### src/rtl/uart_cmd_responder_if.sv
// ============================================================================
// Module   : uart_cmd_responder_if
// Purpose  : Byte-stream and register-bus signal bundle of uart_cmd_responder.
// Revision : 1.0  initial release
// ============================================================================
`default_nettype none

interface uart_cmd_responder_if;
   logic       rx_valid;
   logic [7:0] rx_data;
   logic       tx_valid;
   logic [7:0] tx_data;
   logic       tx_ready;
   logic       bus_wr;
   logic       bus_rd;
   logic [7:0] bus_addr;
   logic [7:0] bus_wdata;
   logic [7:0] bus_rdata;
   logic [7:0] err_cnt;

   // Responder side
   modport slave (
      input  rx_valid, rx_data, tx_ready, bus_rdata,
      output tx_valid, tx_data, bus_wr, bus_rd, bus_addr, bus_wdata, err_cnt
   );

   // Host / UART / register-file side
   modport master (
      output rx_valid, rx_data, tx_ready, bus_rdata,
      input  tx_valid, tx_data, bus_wr, bus_rd, bus_addr, bus_wdata, err_cnt
   );
endinterface

`default_nettype wire

### src/rtl/uart_cmd_responder.sv
// ============================================================================
// Module   : uart_cmd_responder
// Purpose  : Parses 'W'/'R' command frames from a UART byte stream into single
//            register-bus accesses and returns one response byte per frame.
// Revision : 1.0  initial release
// ============================================================================
`default_nettype none

module uart_cmd_responder #(
   parameter int TIMEOUT_CYC = 1000000
) (
   input  wire                   clk,
   input  wire                   rst,
   uart_cmd_responder_if.slave   cmd_if
);

   localparam int                CNT_W   = (TIMEOUT_CYC > 2) ? $clog2(TIMEOUT_CYC) : 1;
   localparam logic [CNT_W-1:0]  CNT_MAX = CNT_W'(TIMEOUT_CYC - 1);
   localparam logic [CNT_W-1:0]  CNT_ONE = CNT_W'(1);
   localparam logic [7:0]        CMD_WR  = 8'h57;
   localparam logic [7:0]        CMD_RD  = 8'h52;
   localparam logic [7:0]        RSP_OK  = 8'h4B;
   localparam logic [7:0]        RSP_BAD = 8'h3F;

   typedef enum logic [2:0] {
      IDLE    = 3'd0,
      ADDR    = 3'd1,
      DATA    = 3'd2,
      EXEC_WR = 3'd3,
      EXEC_RD = 3'd4,
      RD_WAIT = 3'd5,
      RESP    = 3'd6
   } state_t;

   state_t           state_q,     state_d;
   logic             cmd_wr_q,    cmd_wr_d;
   logic [CNT_W-1:0] cnt_q,       cnt_d;
   logic             tx_valid_q,  tx_valid_d;
   logic [7:0]       tx_data_q,   tx_data_d;
   logic             bus_wr_q,    bus_wr_d;
   logic             bus_rd_q,    bus_rd_d;
   logic [7:0]       bus_addr_q,  bus_addr_d;
   logic [7:0]       bus_wdata_q, bus_wdata_d;
   logic [7:0]       err_cnt_q,   err_cnt_d;
   logic             err_inc;

   always_ff @(posedge clk or posedge rst) begin
      if (rst) begin
         state_q     <= IDLE;
         cmd_wr_q    <= 1'b0;
         cnt_q       <= '0;
         tx_valid_q  <= 1'b0;
         tx_data_q   <= 8'h00;
         bus_wr_q    <= 1'b0;
         bus_rd_q    <= 1'b0;
         bus_addr_q  <= 8'h00;
         bus_wdata_q <= 8'h00;
         err_cnt_q   <= 8'h00;
      end else begin
         state_q     <= state_d;
         cmd_wr_q    <= cmd_wr_d;
         cnt_q       <= cnt_d;
         tx_valid_q  <= tx_valid_d;
         tx_data_q   <= tx_data_d;
         bus_wr_q    <= bus_wr_d;
         bus_rd_q    <= bus_rd_d;
         bus_addr_q  <= bus_addr_d;
         bus_wdata_q <= bus_wdata_d;
         err_cnt_q   <= err_cnt_d;
      end
   end

   // Strobes and tx_valid are decoded from the next state so every output
   // leaves a flop while still meeting the one-cycle-per-stage latencies.
   always_comb begin
      state_d     = state_q;
      cmd_wr_d    = cmd_wr_q;
      cnt_d       = cnt_q;
      tx_valid_d  = tx_valid_q;
      tx_data_d   = tx_data_q;
      bus_wr_d    = 1'b0;
      bus_rd_d    = 1'b0;
      bus_addr_d  = bus_addr_q;
      bus_wdata_d = bus_wdata_q;
      err_inc     = 1'b0;

      case (state_q)
         IDLE: begin
            cnt_d = '0;
            if (cmd_if.rx_valid) begin
               if (cmd_if.rx_data == CMD_WR) begin
                  cmd_wr_d = 1'b1;
                  state_d  = ADDR;
               end else if (cmd_if.rx_data == CMD_RD) begin
                  cmd_wr_d = 1'b0;
                  state_d  = ADDR;
               end else begin
                  tx_data_d  = RSP_BAD;
                  tx_valid_d = 1'b1;
                  state_d    = RESP;
               end
            end
         end
         ADDR: begin
            if (cmd_if.rx_valid) begin
               bus_addr_d = cmd_if.rx_data;
               cnt_d      = '0;
               if (cmd_wr_q) begin
                  state_d = DATA;
               end else begin
                  state_d  = EXEC_RD;
                  bus_rd_d = 1'b1;
               end
            end else if (cnt_q == CNT_MAX) begin
               cnt_d   = '0;
               err_inc = 1'b1;
               state_d = IDLE;
            end else begin
               cnt_d = cnt_q + CNT_ONE;
            end
         end
         DATA: begin
            if (cmd_if.rx_valid) begin
               bus_wdata_d = cmd_if.rx_data;
               cnt_d       = '0;
               bus_wr_d    = 1'b1;
               state_d     = EXEC_WR;
            end else if (cnt_q == CNT_MAX) begin
               cnt_d   = '0;
               err_inc = 1'b1;
               state_d = IDLE;
            end else begin
               cnt_d = cnt_q + CNT_ONE;
            end
         end
         EXEC_WR: begin
            err_inc    = cmd_if.rx_valid;
            tx_data_d  = RSP_OK;
            tx_valid_d = 1'b1;
            state_d    = RESP;
         end
         EXEC_RD: begin
            err_inc = cmd_if.rx_valid;
            state_d = RD_WAIT;
         end
         RD_WAIT: begin
            err_inc    = cmd_if.rx_valid;
            tx_data_d  = cmd_if.bus_rdata;
            tx_valid_d = 1'b1;
            state_d    = RESP;
         end
         RESP: begin
            // A byte arriving in the hand-off cycle is still a drop.
            err_inc = cmd_if.rx_valid;
            if (cmd_if.tx_ready) begin
               tx_valid_d = 1'b0;
               state_d    = IDLE;
            end
         end
         default: begin
            tx_valid_d = 1'b0;
            state_d    = IDLE;
         end
      endcase

      err_cnt_d = (err_inc && (err_cnt_q != 8'hFF)) ? err_cnt_q + 8'h01 : err_cnt_q;
   end

   assign cmd_if.tx_valid  = tx_valid_q;
   assign cmd_if.tx_data   = tx_data_q;
   assign cmd_if.bus_wr    = bus_wr_q;
   assign cmd_if.bus_rd    = bus_rd_q;
   assign cmd_if.bus_addr  = bus_addr_q;
   assign cmd_if.bus_wdata = bus_wdata_q;
   assign cmd_if.err_cnt   = err_cnt_q;

endmodule

`default_nettype wire
### src/flat_wrapper.sv
// flat-port wrapper written by rule: the top's interface ports become plain ports
module uart_cmd_responder_flat 
#(
   parameter int TIMEOUT_CYC = 1000000
)
  (clk, rst, cmd_if_rx_valid, cmd_if_rx_data, cmd_if_tx_ready, cmd_if_bus_rdata, cmd_if_tx_valid, cmd_if_tx_data, cmd_if_bus_wr, cmd_if_bus_rd, cmd_if_bus_addr, cmd_if_bus_wdata, cmd_if_err_cnt);
  uart_cmd_responder_if cmd_if_i ();
  input  wire clk;
  input  wire rst;
  input wire logic [$bits(cmd_if_i.rx_valid)-1:0] cmd_if_rx_valid;
  input wire logic [$bits(cmd_if_i.rx_data)-1:0] cmd_if_rx_data;
  input wire logic [$bits(cmd_if_i.tx_ready)-1:0] cmd_if_tx_ready;
  input wire logic [$bits(cmd_if_i.bus_rdata)-1:0] cmd_if_bus_rdata;
  output wire logic [$bits(cmd_if_i.tx_valid)-1:0] cmd_if_tx_valid;
  output wire logic [$bits(cmd_if_i.tx_data)-1:0] cmd_if_tx_data;
  output wire logic [$bits(cmd_if_i.bus_wr)-1:0] cmd_if_bus_wr;
  output wire logic [$bits(cmd_if_i.bus_rd)-1:0] cmd_if_bus_rd;
  output wire logic [$bits(cmd_if_i.bus_addr)-1:0] cmd_if_bus_addr;
  output wire logic [$bits(cmd_if_i.bus_wdata)-1:0] cmd_if_bus_wdata;
  output wire logic [$bits(cmd_if_i.err_cnt)-1:0] cmd_if_err_cnt;
  assign cmd_if_i.rx_valid = cmd_if_rx_valid;
  assign cmd_if_i.rx_data = cmd_if_rx_data;
  assign cmd_if_i.tx_ready = cmd_if_tx_ready;
  assign cmd_if_i.bus_rdata = cmd_if_bus_rdata;
  assign cmd_if_tx_valid = cmd_if_i.tx_valid;
  assign cmd_if_tx_data = cmd_if_i.tx_data;
  assign cmd_if_bus_wr = cmd_if_i.bus_wr;
  assign cmd_if_bus_rd = cmd_if_i.bus_rd;
  assign cmd_if_bus_addr = cmd_if_i.bus_addr;
  assign cmd_if_bus_wdata = cmd_if_i.bus_wdata;
  assign cmd_if_err_cnt = cmd_if_i.err_cnt;
  uart_cmd_responder #(.TIMEOUT_CYC(TIMEOUT_CYC)) u_core (.clk(clk), .rst(rst), .cmd_if(cmd_if_i));
endmodule
### config.mk
export PLATFORM = asap7
export DESIGN_NAME = uart_cmd_responder_flat
export DESIGN_NICKNAME = d
export VERILOG_FILES = /design/src/rtl/uart_cmd_responder_if.sv /design/src/rtl/uart_cmd_responder.sv /design/src/flat_wrapper.sv
export SDC_FILE = /design/constraint.sdc
export NUM_CORES = 1
export LEC_CHECK = 0
export BUFFER_PORTS_ARGS = -buffer_cell BUFx3_ASAP7_75t_R
export CAP_MARGIN = 20
export CORE_MARGIN = 2
export CORE_UTILIZATION = 47
export CORNER = WC
export CTS_BUF_LIST = BUFx8_ASAP7_75t_R
export CTS_CLUSTER_SIZE = 10
export DETAILED_ROUTE_END_ITERATION = 6
export PLACE_DENSITY = 0.69
export SYNTH_ARGS = -nofsm -noshare
export SYNTH_HDL_FRONTEND = slang
export SYNTH_SLANG_ARGS = --single-unit
### constraint.sdc
# times in ps, capacitances in fF
create_clock -name clk -period 1320 [get_ports clk]
set_input_delay 396 -clock clk [delete_from_list [all_inputs] [get_ports clk]]
set_output_delay 396 -clock clk [all_outputs]
set_load 10 [all_outputs]
### asap7_excerpts/config.mk
# Some lines of asap7/config.mk
# A value set with ?= is a default, which the design's own settings replace.
export DONT_USE_CELLS          = *x1p*_ASAP7* *xp*_ASAP7*
export DONT_USE_CELLS          += SDF* ICG*
export IO_PLACER_H             ?= M4
export IO_PLACER_V             ?= M5
export MIN_ROUTING_LAYER       ?= M2
export MIN_CLK_ROUTING_LAYER   ?= M4
export MAX_ROUTING_LAYER       ?= M7
### asap7_excerpts/tech.lef
# Some lines of asap7/lef/asap7_tech_1x_201209.lef
LAYER M1
  TYPE ROUTING ;
  DIRECTION VERTICAL ;
  PITCH 0.036 ;
  WIDTH 0.018 ;
END M1
LAYER M2
  TYPE ROUTING ;
  DIRECTION HORIZONTAL ;
  WIDTH 0.018 ;
  PITCH 0.045 0.036 ;
END M2
LAYER M3
  TYPE ROUTING ;
  DIRECTION VERTICAL ;
  PITCH 0.036 ;
  WIDTH 0.018 ;
END M3
LAYER M4
  TYPE ROUTING ;
  DIRECTION HORIZONTAL ;
  PITCH 0.048 ;
  WIDTH 0.024 ;
END M4
LAYER M5
  TYPE ROUTING ;
  DIRECTION VERTICAL ;
  PITCH 0.048 ;
  WIDTH 0.024 ;
END M5
LAYER M6
  TYPE ROUTING ;
  DIRECTION HORIZONTAL ;
  PITCH 0.064 ;
  WIDTH 0.032 ;
END M6
LAYER M7
  TYPE ROUTING ;
  DIRECTION VERTICAL ;
  PITCH 0.064 ;
  WIDTH 0.032 ;
  TYPE ROUTING ;
  DIRECTION VERTICAL ;
END M7
# Some lines of asap7/lef/asap7sc7p5t_28_R_1x_220121a.lef
SITE asap7sc7p5t
  CLASS CORE ;
  SIZE 0.054 BY 0.270 ;
END asap7sc7p5t
### asap7_excerpts/setRC.tcl
# Some lines of asap7/setRC.tcl
# Resistance in kohm and capacitance in fF, per um of wire. Final timing uses extracted values instead.
set_layer_rc -layer M2 -resistance 4.62311E-02 -capacitance 1.84542E-01
set_layer_rc -layer M3 -resistance 3.63251E-02 -capacitance 1.53955E-01
set_layer_rc -layer M4 -resistance 2.03083E-02 -capacitance 1.89434E-01
set_layer_rc -layer M5 -resistance 1.93005E-02 -capacitance 1.71593E-01
set_layer_rc -layer M6 -resistance 1.18619E-02 -capacitance 1.76146E-01
set_layer_rc -layer M7 -resistance 1.25311E-02 -capacitance 1.47030E-01
set_wire_rc -signal -resistance 3.23151E-02 -capacitance 1.73323E-01
set_wire_rc -clock -resistance 5.13971E-02 -capacitance 1.44549E-01
### asap7_excerpts/cells.lib
/* Excerpt of the cell library that the flow read, with its values unchanged. It holds, for a
   selection of cell families, the type with the most instances after synthesis (run 1). Some cells
   of the worst setup path after synthesis (run 1) are included. Some of that path's arcs have their
   delay table, in full. Of an arc's conditions, only those that set its delay on the path are kept.
   All files have the units and conditions of the first. Other cells, attributes and tables are
   omitted. */
/* asap7/lib/NLDM/asap7sc7p5t_AO_RVT_SS_nldm_211120.lib.gz */
library (asap7sc7p5t_AO_RVT_SS_nldm_211120) {
  delay_model : table_lookup;
  capacitive_load_unit (1,ff);
  leakage_power_unit : "1pW";
  time_unit : "1ps";
  voltage_unit : "1V";
  nom_temperature : 100;
  nom_voltage : 0.63;
  operating_conditions (PVT_0P63V_100C) {
    process : 1;
    temperature : 100;
    voltage : 0.63;
  }
  lu_table_template (delay_template_7x7_x1) {
    variable_1 : input_net_transition;
    variable_2 : total_output_net_capacitance;
  }
  cell (AO21x1_ASAP7_75t_R) {
    area : 0.08748;
    pin (Y) {
      direction : output;
      function : "(A1 * A2) + (B)";
      timing () {
        related_pin : "B";
        timing_sense : positive_unate;
        timing_type : combinational;
        when : "(!A1 * A2)";
        cell_rise (delay_template_7x7_x1) {
          index_1 ("5, 10, 20, 40, 80, 160, 320");
          index_2 ("0.72, 1.44, 2.88, 5.76, 11.52, 23.04, 46.08");
          values ( \
            "19.6543, 24.6058, 34.0038, 52.509, 89.3497, 162.938, 310.063", \
            "21.4816, 26.4092, 35.837, 54.3619, 91.2158, 164.803, 311.894", \
            "25.0036, 29.9268, 39.3891, 57.9067, 94.7838, 168.369, 315.478", \
            "30.6768, 35.6699, 45.143, 63.7159, 100.612, 174.238, 321.329", \
            "38.6171, 43.681, 53.1996, 71.8767, 108.809, 182.415, 329.525", \
            "49.503, 54.7643, 64.3441, 82.9674, 120.145, 193.583, 340.705", \
            "64.017, 69.8778, 79.7196, 98.3889, 135.352, 209.259, 356.42" \
          );
        }
      }
    }
    pin (A1) {
      direction : input;
      capacitance : 0.514506;
    }
    pin (A2) {
      direction : input;
      capacitance : 0.528252;
    }
    pin (B) {
      direction : input;
      capacitance : 0.529141;
    }
  }
}
/* asap7/lib/NLDM/asap7sc7p5t_INVBUF_RVT_SS_nldm_220122.lib.gz */
library (asap7sc7p5t_INVBUF_RVT_SS_nldm_211120) {
  lu_table_template (delay_template_7x7_x1) {
    variable_1 : input_net_transition;
    variable_2 : total_output_net_capacitance;
  }
  cell (BUFx2_ASAP7_75t_R) {
    area : 0.0729;
    pin (Y) {
      direction : output;
      function : "A";
      timing () {
        related_pin : "A";
        timing_sense : positive_unate;
        timing_type : combinational;
        cell_rise (delay_template_7x7_x1) {
          index_1 ("5, 10, 20, 40, 80, 160, 320");
          index_2 ("1.44, 2.88, 5.76, 11.52, 23.04, 46.08, 92.16");
          values ( \
            "24.4071, 29.7048, 39.3654, 58.0474, 95.0163, 168.819, 316.285", \
            "26.3042, 31.6256, 41.1868, 59.9505, 96.839, 170.67, 318.201", \
            "29.897, 35.1704, 44.8399, 63.53, 100.531, 174.337, 321.807", \
            "36.702, 41.9959, 51.6744, 70.2806, 107.291, 181.112, 328.579", \
            "46.8935, 52.3365, 62.1418, 80.8792, 117.768, 191.583, 339.081", \
            "60.9308, 66.7068, 76.5867, 95.437, 132.318, 205.994, 353.48", \
            "79.8397, 86.3696, 96.8407, 115.442, 152.355, 226.391, 373.977" \
          );
        }
      }
    }
    pin (A) {
      direction : input;
      capacitance : 0.5065;
    }
  }
  cell (INVx1_ASAP7_75t_R) {
    area : 0.04374;
    leakage_power () {
      value : 707.158;
    }
    pin (Y) {
      direction : output;
      function : "!A";
    }
    pin (A) {
      direction : input;
      capacitance : 0.578766;
    }
  }
}
/* asap7/lib/NLDM/asap7sc7p5t_OA_RVT_SS_nldm_211120.lib.gz */
library (asap7sc7p5t_OA_RVT_SS_nldm_211120) {
  lu_table_template (delay_template_7x7_x1) {
    variable_1 : input_net_transition;
    variable_2 : total_output_net_capacitance;
  }
  cell (OA21x2_ASAP7_75t_R) {
    area : 0.10206;
    leakage_power () {
      value : 2495.68;
    }
    pin (Y) {
      direction : output;
      function : "(A1 * B) + (A2 * B)";
    }
    pin (A1) {
      direction : input;
      capacitance : 0.513005;
    }
    pin (A2) {
      direction : input;
      capacitance : 0.542924;
    }
    pin (B) {
      direction : input;
      capacitance : 0.531608;
    }
  }
  cell (OAI21x1_ASAP7_75t_R) {
    area : 0.11664;
    pin (Y) {
      direction : output;
      function : "(!A1 * !A2) + (!B)";
      timing () {
        related_pin : "A1";
        timing_sense : negative_unate;
        timing_type : combinational;
        cell_fall (delay_template_7x7_x1) {
          index_1 ("5, 10, 20, 40, 80, 160, 320");
          index_2 ("0.72, 1.44, 2.88, 5.76, 11.52, 23.04, 46.08");
          values ( \
            "10.7625, 14.0003, 20.3536, 32.9316, 58.0303, 108.173, 208.434", \
            "12.0554, 15.3365, 21.7456, 34.3535, 59.4565, 109.616, 209.887", \
            "14.4147, 17.9204, 24.3574, 37.0268, 62.2047, 112.372, 212.595", \
            "17.9391, 22.0894, 29.4123, 42.3568, 67.5714, 117.476, 217.801", \
            "23.0167, 28.4098, 37.3755, 52.2025, 78.2571, 128.292, 228.581", \
            "29.6326, 37.0388, 48.958, 67.7813, 97.8503, 150.134, 250.372", \
            "37.9143, 48.3251, 64.6455, 89.9423, 128.052, 189.172, 294.402" \
          );
        }
      }
    }
    pin (A1) {
      direction : input;
      capacitance : 1.02824;
    }
    pin (A2) {
      direction : input;
      capacitance : 0.874367;
    }
    pin (B) {
      direction : input;
      capacitance : 1.16756;
    }
  }
}
/* asap7/lib/NLDM/asap7sc7p5t_SEQ_RVT_SS_nldm_220123.lib */
library (asap7sc7p5t_SEQ_RVT_SS_nldm_220123) {
  cell (DFFASRHQNx1_ASAP7_75t_R) {
    area : 0.37908;
    leakage_power () {
      value : 4004.39;
    }
    pin (QN) {
      direction : output;
      function : "IQN";
    }
    pin (CLK) {
      direction : input;
      capacitance : 0.433982;
    }
    pin (D) {
      direction : input;
      capacitance : 0.527811;
    }
    pin (RESETN) {
      direction : input;
      capacitance : 0.704025;
    }
    pin (SETN) {
      direction : input;
      capacitance : 1.02641;
    }
    ff (IQN,IQNN) {
      clear : "!SETN";
      clocked_on : "CLK";
      next_state : "!D";
      preset : "!RESETN";
    }
  }
}
### Use of the excerpt's cells after synthesis (run 1)

Cells by type
* DFFASRHQNx1: count 59, area 22.366 µm²
* INVx1: count 57, area 2.493 µm²
* OA21x2: count 27, area 2.756 µm²
* BUFx2: count 16, area 1.166 µm²
* AO21x1: count 13, area 1.137 µm²
* OAI21x1: count 11, area 1.283 µm²
* types not in the excerpt (24): count 143, area 14.522 µm²
* total: count 326, area 45.723 µm²

### Worst setup path after synthesis (run 1), arc by arc

OpenSTA, ideal clock, no wires.

* kind: input port to flip-flop
* input arrival: 396.0 ps

Arcs
* BUFx2: arc A -> Y, transitions fall -> fall, input slew 0.0 ps, fanout 9, output load 5.57 fF, arc delay 38.1 ps
* INVx1: arc A -> Y, transitions fall -> rise, input slew 34.6 ps, fanout 5, output load 3.26 fF, arc delay 37.3 ps
* AND3x1: arc C -> Y, transitions rise -> rise, input slew 53.1 ps, fanout 2, output load 1.54 fF, arc delay 49.9 ps
* OAI21x1: arc A1 -> Y, transitions rise -> fall, input slew 32.0 ps, fanout 3, output load 2.00 fF, arc delay 23.1 ps
* OAI21x1: arc B -> Y, transitions fall -> rise, input slew 32.4 ps, fanout 3, output load 1.53 fF, arc delay 19.8 ps
* AO21x1: arc B -> Y, transitions rise -> rise, input slew 38.0 ps, fanout 1, output load 0.51 fF, arc delay 28.6 ps
* BUFx2: arc A -> Y, transitions rise -> rise, input slew 14.5 ps, fanout 8, output load 6.86 fF, arc delay 46.4 ps
* AO32x1: arc B1 -> Y, transitions rise -> rise, input slew 54.0 ps, fanout 1, output load 0.51 fF, arc delay 45.9 ps
* BUFx2: arc A -> Y, transitions rise -> rise, input slew 22.9 ps, fanout 1, output load 0.53 fF, arc delay 27.5 ps

* arrival time: 712.7 ps
* data required time: 1286.7 ps
* setup slack: 574.0 ps

==> results of run 1 <==
-- placed cells by master, fill, tap and decap left out --
cell,Yosys,layout
AND2x2_ASAP7_75t_R,16,16
AND3x1_ASAP7_75t_R,19,19
AND4x1_ASAP7_75t_R,1,1
AO21x1_ASAP7_75t_R,13,13
AO21x2_ASAP7_75t_R,1,1
AO22x1_ASAP7_75t_R,2,2
AO32x1_ASAP7_75t_R,3,3
AOI21x1_ASAP7_75t_R,1,1
AOI22x1_ASAP7_75t_R,7,7
BUFx2_ASAP7_75t_R,16,1
BUFx3_ASAP7_75t_R,1,54
BUFx8_ASAP7_75t_R,0,10
DFFASRHQNx1_ASAP7_75t_R,59,59
INVx1_ASAP7_75t_R,57,56
INVx2_ASAP7_75t_R,2,3
INVx3_ASAP7_75t_R,0,4
INVx5_ASAP7_75t_R,0,2
NAND2x1_ASAP7_75t_R,13,13
NOR2x1_ASAP7_75t_R,5,5
NOR3x1_ASAP7_75t_R,3,3
OA211x2_ASAP7_75t_R,2,2
OA21x2_ASAP7_75t_R,27,27
OA22x2_ASAP7_75t_R,1,1
OAI21x1_ASAP7_75t_R,11,11
OR2x2_ASAP7_75t_R,14,14
OR3x1_ASAP7_75t_R,23,23
OR4x1_ASAP7_75t_R,14,14
OR5x1_ASAP7_75t_R,2,2
TIEHIx1_ASAP7_75t_R,1,59
XNOR2x1_ASAP7_75t_R,1,1
XNOR2x2_ASAP7_75t_R,2,2
XOR2x2_ASAP7_75t_R,8,8
-- area by class of cell --
type	count	share of cell area
clock inverters	6	0.008598
clock buffers	10	0.03127
multi-input cells	189	0.3450
repair buffers	55	0.08572
inverters	59	0.04716
tie cells	59	0.04612
flip-flops and latches	59	0.3997
well taps	70	0.03648
-- metal layers --
| layer | GRT usage | vias up | routed length, um |
|---|---|---|---|
| M1 | - | 1221 | - |
| M7 | 0 | - | 0 |
| M6 | 0 | 0 | 0 |
| M2 | 0.1112 | 1729 | 309 |
| M3 | 0.1081 | 161 | 430 |
| M4 | 0.02498 | 48 | 73 |
| M5 | 0.02556 | 0 | 41 |
-- kinds of logic after synthesis --
logic type             share of synthesized area
AO/OA/AOI/OAI                             0.1620
XOR/XNOR                                 0.03890
buffers and inverters                    0.08769
flip-flops                                0.4892
other                                  0.0009566
AND/OR/NAND/NOR                           0.2213
-- flip-flops by register name, summed over array words and instances, names as in the netlist --
name / count
u_core.cmd_if.bus_wr: 1
u_core.cmd_if.tx_data: 8
u_core.state_q: 3
u_core.cmd_if.err_cnt: 8
u_core.cmd_if.bus_wdata: 8
u_core.cmd_if.tx_valid: 1
u_core.cmd_wr_q: 1
u_core.cmd_if.bus_rd: 1
u_core.cmd_if.bus_addr: 8
u_core.cnt_q: 20
-- final timing paths --
path,cells past startpoint,slack [ps],to
max in group asynchronous,3,793,u_core.cmd_if.bus_addr[6]
min,1,84,u_core.cmd_if.tx_data[4]
min reg2reg,1,84,u_core.cmd_if.tx_data[4]
max,7,627,u_core.cmd_if.tx_data[7]
min in group asynchronous,2,342,u_core.cmd_if.tx_data[5]
max reg2reg,6,707,u_core.cnt_q[18]
-- cell usage after synthesis (11+ instances only) --
library cell / number
DFFASRHQNx1_ASAP7_75t_R: 59
INVx1_ASAP7_75t_R: 57
OA21x2_ASAP7_75t_R: 27
OR3x1_ASAP7_75t_R: 23
AND3x1_ASAP7_75t_R: 19
AND2x2_ASAP7_75t_R: 16
BUFx2_ASAP7_75t_R: 16
OR2x2_ASAP7_75t_R: 14
OR4x1_ASAP7_75t_R: 14
AO21x1_ASAP7_75t_R: 13
NAND2x1_ASAP7_75t_R: 13
OAI21x1_ASAP7_75t_R: 11
-- worst max-delay path, stage by stage --
cell	delay, ps
BUFx3_ASAP7_75t_R	42
INVx1_ASAP7_75t_R	48
AND3x1_ASAP7_75t_R	53
OAI21x1_ASAP7_75t_R	26
OAI21x1_ASAP7_75t_R	26
AO21x1_ASAP7_75t_R	79
AO32x1_ASAP7_75t_R	61
-- per-stage QoR --
| step | total power (W) | setup WS (ps) | util | instance area [sq um] | instances |
|---|---|---|---|---|---|
| after floorplan | 0.0001774 | 574.0 | - | 48.26 | 384 |
| after global placement | 0.0001999 | 557.6 | 0.5817 | 53.73 | 491 |
| after detailed placement | 0.0002008 | 549.7 | 0.5817 | 53.73 | 491 |
| after CTS | 0.0002395 | 629.5 | 0.6058 | 55.96 | 507 |
| after global routing | 0.0002462 | 615.2 | 0.6058 | 55.96 | 507 |
| final | 0.0002376 | 626.9 | 0.6058 | 55.96 | 507 |
-- power by group --
| group | total, W | internal, W | switching, W |
|---|---|---|---|
| sequential | 0.0000682 | 0.0000573 | 0.0000108 |
| combinational | 0.000131 | 0.0000487 | 0.0000816 |
| clock | 0.0000387 | 0.0000217 | 0.0000170 |
==> results.md, run 1 <==
- Mean instance size in the synthesized netlist: 0.1403 sq um
- CTS Buf Count: 9
- Fillcell total: 502
- Outcome: complete, no violations
- Post-synthesis cell area: 45.72 sq um
- WL final: 854 um
- # port buffers: 54
- Fin crit share: 0.5251
- Worst hold slack: 84.28 ps
- Router iterations before antenna repair: 4
- Top cells by area, synth: DFFASRHQNx1_ASAP7_75t_R, OA21x2_ASAP7_75t_R, INVx1_ASAP7_75t_R, OR3x1_ASAP7_75t_R, AND3x1_ASAP7_75t_R
- Largest net degree at the start of global routing: 36
- Io pins: 55
- HP Start: u_core.cmd_if.tx_data[4]
- Maximum clock skew at final layout: 4.600 ps
- Setup crit start kind: input pin
- Layout cell share with drive strength beyond 1: 0.3318
- Flip-flop and latch area: 22.37 sq um
- Initial core utilization: 0.4950
- Post CTS Setup Buffer Count: 0
- Vias per inst: 6.231
- Final number of max-transition violations: 0
- Clock latency reported for the late side of the worst-skew pair: 75 ps
- RSZ-0062 raised after global routing: no
- Buffer depth of the longest clock path: 2
- Final critical-path required period: 693.1 ps
- Remaining routing DRC violations: 0
- Number of core rows: 35
- Clock Pin Slew Worst Setup and Hold Paths: 21 ps
- Critical Path Fanout Max: 18
- Detail Placement HPWL: 644.8 um
- Fmax: 1443 MHz
- Capturing element type of the critical path: flop
- GP Congestion: 0.5454
- Most used flip-flop cell after synthesis: DFFASRHQNx1_ASAP7_75t_R
- Remaining antenna violation count after routing: 0
- Total area of multi-input combinational cells: 19.30 sq um
- Max-slew headroom: 0.2464
- Die X-Extent: 13.86 um
- Data required time at the worst endpoint: 1362 ps
- Number of hold buffers added after CTS: 0
- Number of synthesized register bits: 59
- Via Count: 3159
- Worst setup path class: input pin to flop
- Post-synthesis cell count: 326
- Core area: 92.36 sq um
- Data arrival time of the critical path: 735 ps
- Via count of the first global-routing pass: 3001
- CTS tree: done
- Die outline height: 13.86 um
- Diodes inserted: 0
- Cells resized by post-CTS repair: 0
- Finish-stage setup viols: 0
- Count of routing violations after the opening detailed-route iteration: 74
- Warnings from Yosys: 1
- Proportion of synthesized chip area in sequential cells: 0.4892
- Cell type with the highest aggregate area in the netlist: DFFASRHQNx1_ASAP7_75t_R
- All-Layer GR Usage: 0.05488
- Buffer type at the clock tree root: BUFx8_ASAP7_75t_R
- Launch instance of the worst register-to-register path: u_core.state_q[2]
- Share of synthesized flip-flops with an asynchronous set or reset: 1.000
- Max H-tree Level: 3
- Remaining global-route overflow: 0
- Beginning of the critical path: cmd_if_rx_valid
- Detailed-route wire length per cell: 1.684 um
- Worst min-delay path category: flop to flop
- Tightest Pin Transition: 241.1 ps
- Wire length of the first global-routing pass: 1389 um
- Layout net count: 452
- Static Leakage: 541.5 nW
- CTS Sinks: 59
- Max Cap Violations: 0
- Number of failing hold endpoints at the final stage: 0
- IR drop worst, VDD: 1.568 mV
- Total Die Area: 192.2 sq um
- Post-synth top area share: 0.4892
- Distinct cell type count of the synthesized netlist: 30
- Power density over the cells: 4246 nW/um^2
- Area added between synthesis and finish: 22.38%
- Total Neg Setup Slack: 0 ps
Note: power is estimated with default switching activity, not from simulation.
==> inputs of run 2 (changes only) <==
--- a/config.mk
+++ b/config.mk
@@ -5,6 +5,7 @@
 export SDC_FILE = /design/constraint.sdc
 export NUM_CORES = 1
 export LEC_CHECK = 0
+export ABC_AREA = 1
 export BUFFER_PORTS_ARGS = -buffer_cell BUFx3_ASAP7_75t_R
 export CAP_MARGIN = 20
 export CORE_MARGIN = 2
@@ -13,7 +14,7 @@
 export CTS_BUF_LIST = BUFx8_ASAP7_75t_R
 export CTS_CLUSTER_SIZE = 10
 export DETAILED_ROUTE_END_ITERATION = 6
-export PLACE_DENSITY = 0.69
+export PLACE_DENSITY = 0.68
 export SYNTH_ARGS = -nofsm -noshare
 export SYNTH_HDL_FRONTEND = slang
 export SYNTH_SLANG_ARGS = --single-unit
==> constraint.sdc (replaced) <==
# times in ps, capacitances in fF
create_clock -name clk -period 670 [get_ports clk]
set_input_delay 201 -clock clk [delete_from_list [all_inputs] [get_ports clk]]
set_output_delay 201 -clock clk [all_outputs]
set_load 10 [all_outputs]
==> results.md, run 2 <==
- Final number of max-transition violations: 0 (unchanged)
- GP Congestion: 0.5523 (was 0.5454)
- Capturing element type of the critical path: flop (unchanged)
- Max H-tree Level: 3 (unchanged)
- Number of core rows: 40 (was 35)
- RSZ-0062 raised after global routing: no (unchanged)
- IR drop worst, VDD: 2.219 mV (was 1.568 mV)
- Post CTS Setup Buffer Count: 0 (unchanged)
- All-Layer GR Usage: 0.05686 (was 0.05488)
- Post-synthesis cell area: 57.10 sq um (was 45.72 sq um)
- Warnings from Yosys: 1 (unchanged)
- Max Cap Violations: 0 (unchanged)
- Total Die Area: 225.6 sq um (was 192.2 sq um)
- Post-synth top area share: 0.3917 (was 0.4892)
- Fin crit share: 0.7639
- Wire length of the first global-routing pass: 1707 um (was 1389 um)
- Data required time at the worst endpoint: 714 ps (was 1362 ps)
- Die outline height: 15.02 um (was 13.86 um)
- Die X-Extent: 15.02 um (was 13.86 um)
- Proportion of synthesized chip area in sequential cells: 0.3917 (was 0.4892)
- Clock Pin Slew Worst Setup and Hold Paths: 22 ps (was 21 ps)
- Detailed-route wire length per cell: 1.650 um (was 1.684 um)
- Setup crit start kind: flop (was input pin)
- Finish-stage setup viols: 0 (unchanged)
- Data arrival time of the critical path: 555 ps (was 735 ps)
- Maximum clock skew at final layout: 4.034 ps (was 4.600 ps)
- Register bank with the most flops: u_core.cnt_q (unchanged)
- Core area: 118.4 sq um (was 92.36 sq um)
- Top cells by area, synth: DFFASRHQNx1_ASAP7_75t_R, NOR2x1_ASAP7_75t_R, NAND2x1_ASAP7_75t_R, AOI21x1_ASAP7_75t_R, NOR2x2_ASAP7_75t_R (was DFFASRHQNx1_ASAP7_75t_R, OA21x2_ASAP7_75t_R, INVx1_ASAP7_75t_R, OR3x1_ASAP7_75t_R, AND3x1_ASAP7_75t_R)
- Outcome: complete, no violations (unchanged)
- Final worst-path setup slack: 158.2 ps (was 626.9 ps)
- Most frequent cells in the layout: NOR2x1_ASAP7_75t_R, DFFASRHQNx1_ASAP7_75t_R, TIEHIx1_ASAP7_75t_R, INVx1_ASAP7_75t_R, BUFx3_ASAP7_75t_R (was DFFASRHQNx1_ASAP7_75t_R, TIEHIx1_ASAP7_75t_R, INVx1_ASAP7_75t_R, BUFx3_ASAP7_75t_R, OA21x2_ASAP7_75t_R)
- Via count of the first global-routing pass: 3545 (was 3001)
- Largest net degree at the start of global routing: 53 (was 36)
- Number of hold buffers added after CTS: 0 (unchanged)
- Remaining global-route overflow: 0 (unchanged)
- Distinct cell type count of the synthesized netlist: 36 (was 30)
- Area added between synthesis and finish: 18.36% (was 22.38%)
- Via Count: 3626 (was 3159)
- CTS Buf Count: 9 (unchanged)
- Layout net count: 546 (was 452)
- Detail Placement HPWL: 798 um (was 644.8 um)
- Worst setup path class: flop to flop (was input pin to flop)
- Io pins: 55 (unchanged)
- Count of placed standard cells in the final layout, fillers left out: 611 (was 507)
- Power density over the cells: 6697 nW/um^2 (was 4246 nW/um^2)
- Initial core utilization: 0.4823 (was 0.4950)
- # port buffers: 54 (unchanged)
- CTS Sinks: 59 (unchanged)
- Most frequent standard cell in the layout excluding fill and tap cells: NOR2x1_ASAP7_75t_R
- Router iterations before antenna repair: 3 (was 4)
- WL final: 1008 um (was 854 um)
- Number of synthesized register bits: 59 (unchanged)
- Static Leakage: 680.4 nW (was 541.5 nW)
- Remaining antenna violation count after routing: 0 (unchanged)
- R2R depth: 8 (was 6)
- Critical Path Fanout Max: 11 (was 18)
- Number of failing hold endpoints at the final stage: 0 (unchanged)
- Vias per inst: 5.935 (was 6.231)
- Tightest Pin Transition: 231.2 ps (was 241.1 ps)
- Final critical-path required period: 511.8 ps
- List of most frequent post-synthesis cells: NOR2x1_ASAP7_75t_R, DFFASRHQNx1_ASAP7_75t_R, INVx1_ASAP7_75t_R (was DFFASRHQNx1_ASAP7_75t_R, INVx1_ASAP7_75t_R, OA21x2_ASAP7_75t_R)
- Placed cell count: 595 (was 491)
- Clock latency reported for the late side of the worst-skew pair: 75 ps (about the same)
- CTS tree: done (unchanged)
- Worst hold slack: 84.06 ps (was 84.28 ps)
- Buffer depth of the longest clock path: 2 (unchanged)
- Layout cell share with drive strength beyond 1: 0.2825 (was 0.3318)
- Share of synthesized flip-flops with an asynchronous set or reset: 1.000 (unchanged)
- Worst min-delay path category: flop to flop (unchanged)
- Total Neg Setup Slack: 0 ps (unchanged)
- Most used flip-flop cell after synthesis: DFFASRHQNx1_ASAP7_75t_R (unchanged)
- Fmax: 1954 MHz
- Count of cells along the worst hold path: 1 (unchanged)
- Max FFs per register: 20 (unchanged)
- Post-synthesis cell count: 410 (was 326)
- Max-slew headroom: 0.2775 (was 0.2464)
- Count of routing violations after the opening detailed-route iteration: 89 (was 74)
- Diodes inserted: 0 (unchanged)
- Buffer type at the clock tree root: BUFx8_ASAP7_75t_R (unchanged)
- Fillcell total: 652 (was 502)
- Cell type with the highest aggregate area in the netlist: DFFASRHQNx1_ASAP7_75t_R (unchanged)
- Final core area utilization: 0.5708 (was 0.6058)
- Remaining routing DRC violations: 0 (unchanged)
- Most numerous cell in the Yosys netlist: NOR2x1_ASAP7_75t_R (was DFFASRHQNx1_ASAP7_75t_R)
- Mean instance size in the synthesized netlist: 0.1393 sq um (was 0.1403 sq um)
- Worst setup timing slack at the placement stage: 162.9 ps (was 549.7 ps)
- Cells resized by post-CTS repair: 0 (unchanged)
run 2: final cells by class:
| cell class | count | area (sq um) | area share |
|---|---|---|---|
| clock buffers | 10 | 1.750 | 0.02589 |
| clock inverters | 6 | 0.4811 | 0.007120 |
| inverters | 71 | 3.558 | 0.05264 |
| multi-input cells | 270 | 29.63 | 0.4384 |
| flip-flops and latches | 59 | 22.37 | 0.3310 |
| well taps | 80 | 2.333 | 0.03452 |
| tie cells | 59 | 2.581 | 0.03819 |
| repair buffers | 56 | 4.884 | 0.07228 |
run 2: per-stage QoR:
stage | total power (W) | cell area [sq um]
4_1_cts | 0.0004564 | 67.58
3_5_place_dp | 0.0003795 | 65.35
3_3_place_gp | 0.0003770 | 65.35
6_report | 0.0004526 | 67.58
2_1_floorplan | 0.0003491 | 59.63
5_1_grt | 0.0004700 | 67.58
run 2: logic make-up after synthesis:
kind of cell	share of synthesized area
buf+inv	0.08861
flops	0.3917
other cells	0.0007661
simple gates	0.3432
xor+xnor	0.04494
compound gates	0.1307
run 2: metal layers:
layer	global-route usage	routed length, um	vias up
M4	0.02723	88	39
M1	-	-	1441
M7	0	0	-
M3	0.1129	501	147
M2	0.1221	391	1999
M6	0	0	0
M5	0.01621	27	0
run 2: critical path, cell delays in order (launching register included):
cell	delay, ps
DFFASRHQNx1_ASAP7_75t_R	144
NOR2x2_ASAP7_75t_R	42
NOR2x2_ASAP7_75t_R	56
AND2x4_ASAP7_75t_R	49
NAND2x1_ASAP7_75t_R	34
INVx2_ASAP7_75t_R	19
AOI21x1_ASAP7_75t_R	67
OAI21x1_ASAP7_75t_R	42
NAND2x2_ASAP7_75t_R	25
run 2: final timing paths:
kind / start / endpoint / slack (ps)
setup / recovery: u_core.state_q[1] / u_core.cmd_if.err_cnt[4] / 158
hold / removal: u_core.cmd_if.tx_data[4] / u_core.cmd_if.tx_data[4] / 84
setup reg to reg: u_core.state_q[1] / u_core.cmd_if.err_cnt[4] / 158
hold reg to reg: u_core.cmd_if.tx_data[4] / u_core.cmd_if.tx_data[4] / 84
max in group asynchronous: rst / u_core.cmd_if.tx_data[6] / 351
min in group asynchronous: rst / u_core.cmd_if.bus_addr[5] / 182
run 2: power breakdown:
group | leakage [nW] | internal, W | switching [W]
clock | 40.4 | 0.0000426 | 0.0000335
combinational | 510 | 0.0000817 | 0.000169
sequential | 130 | 0.000102 | 0.0000230
total | 680 | 0.000226 | 0.000225
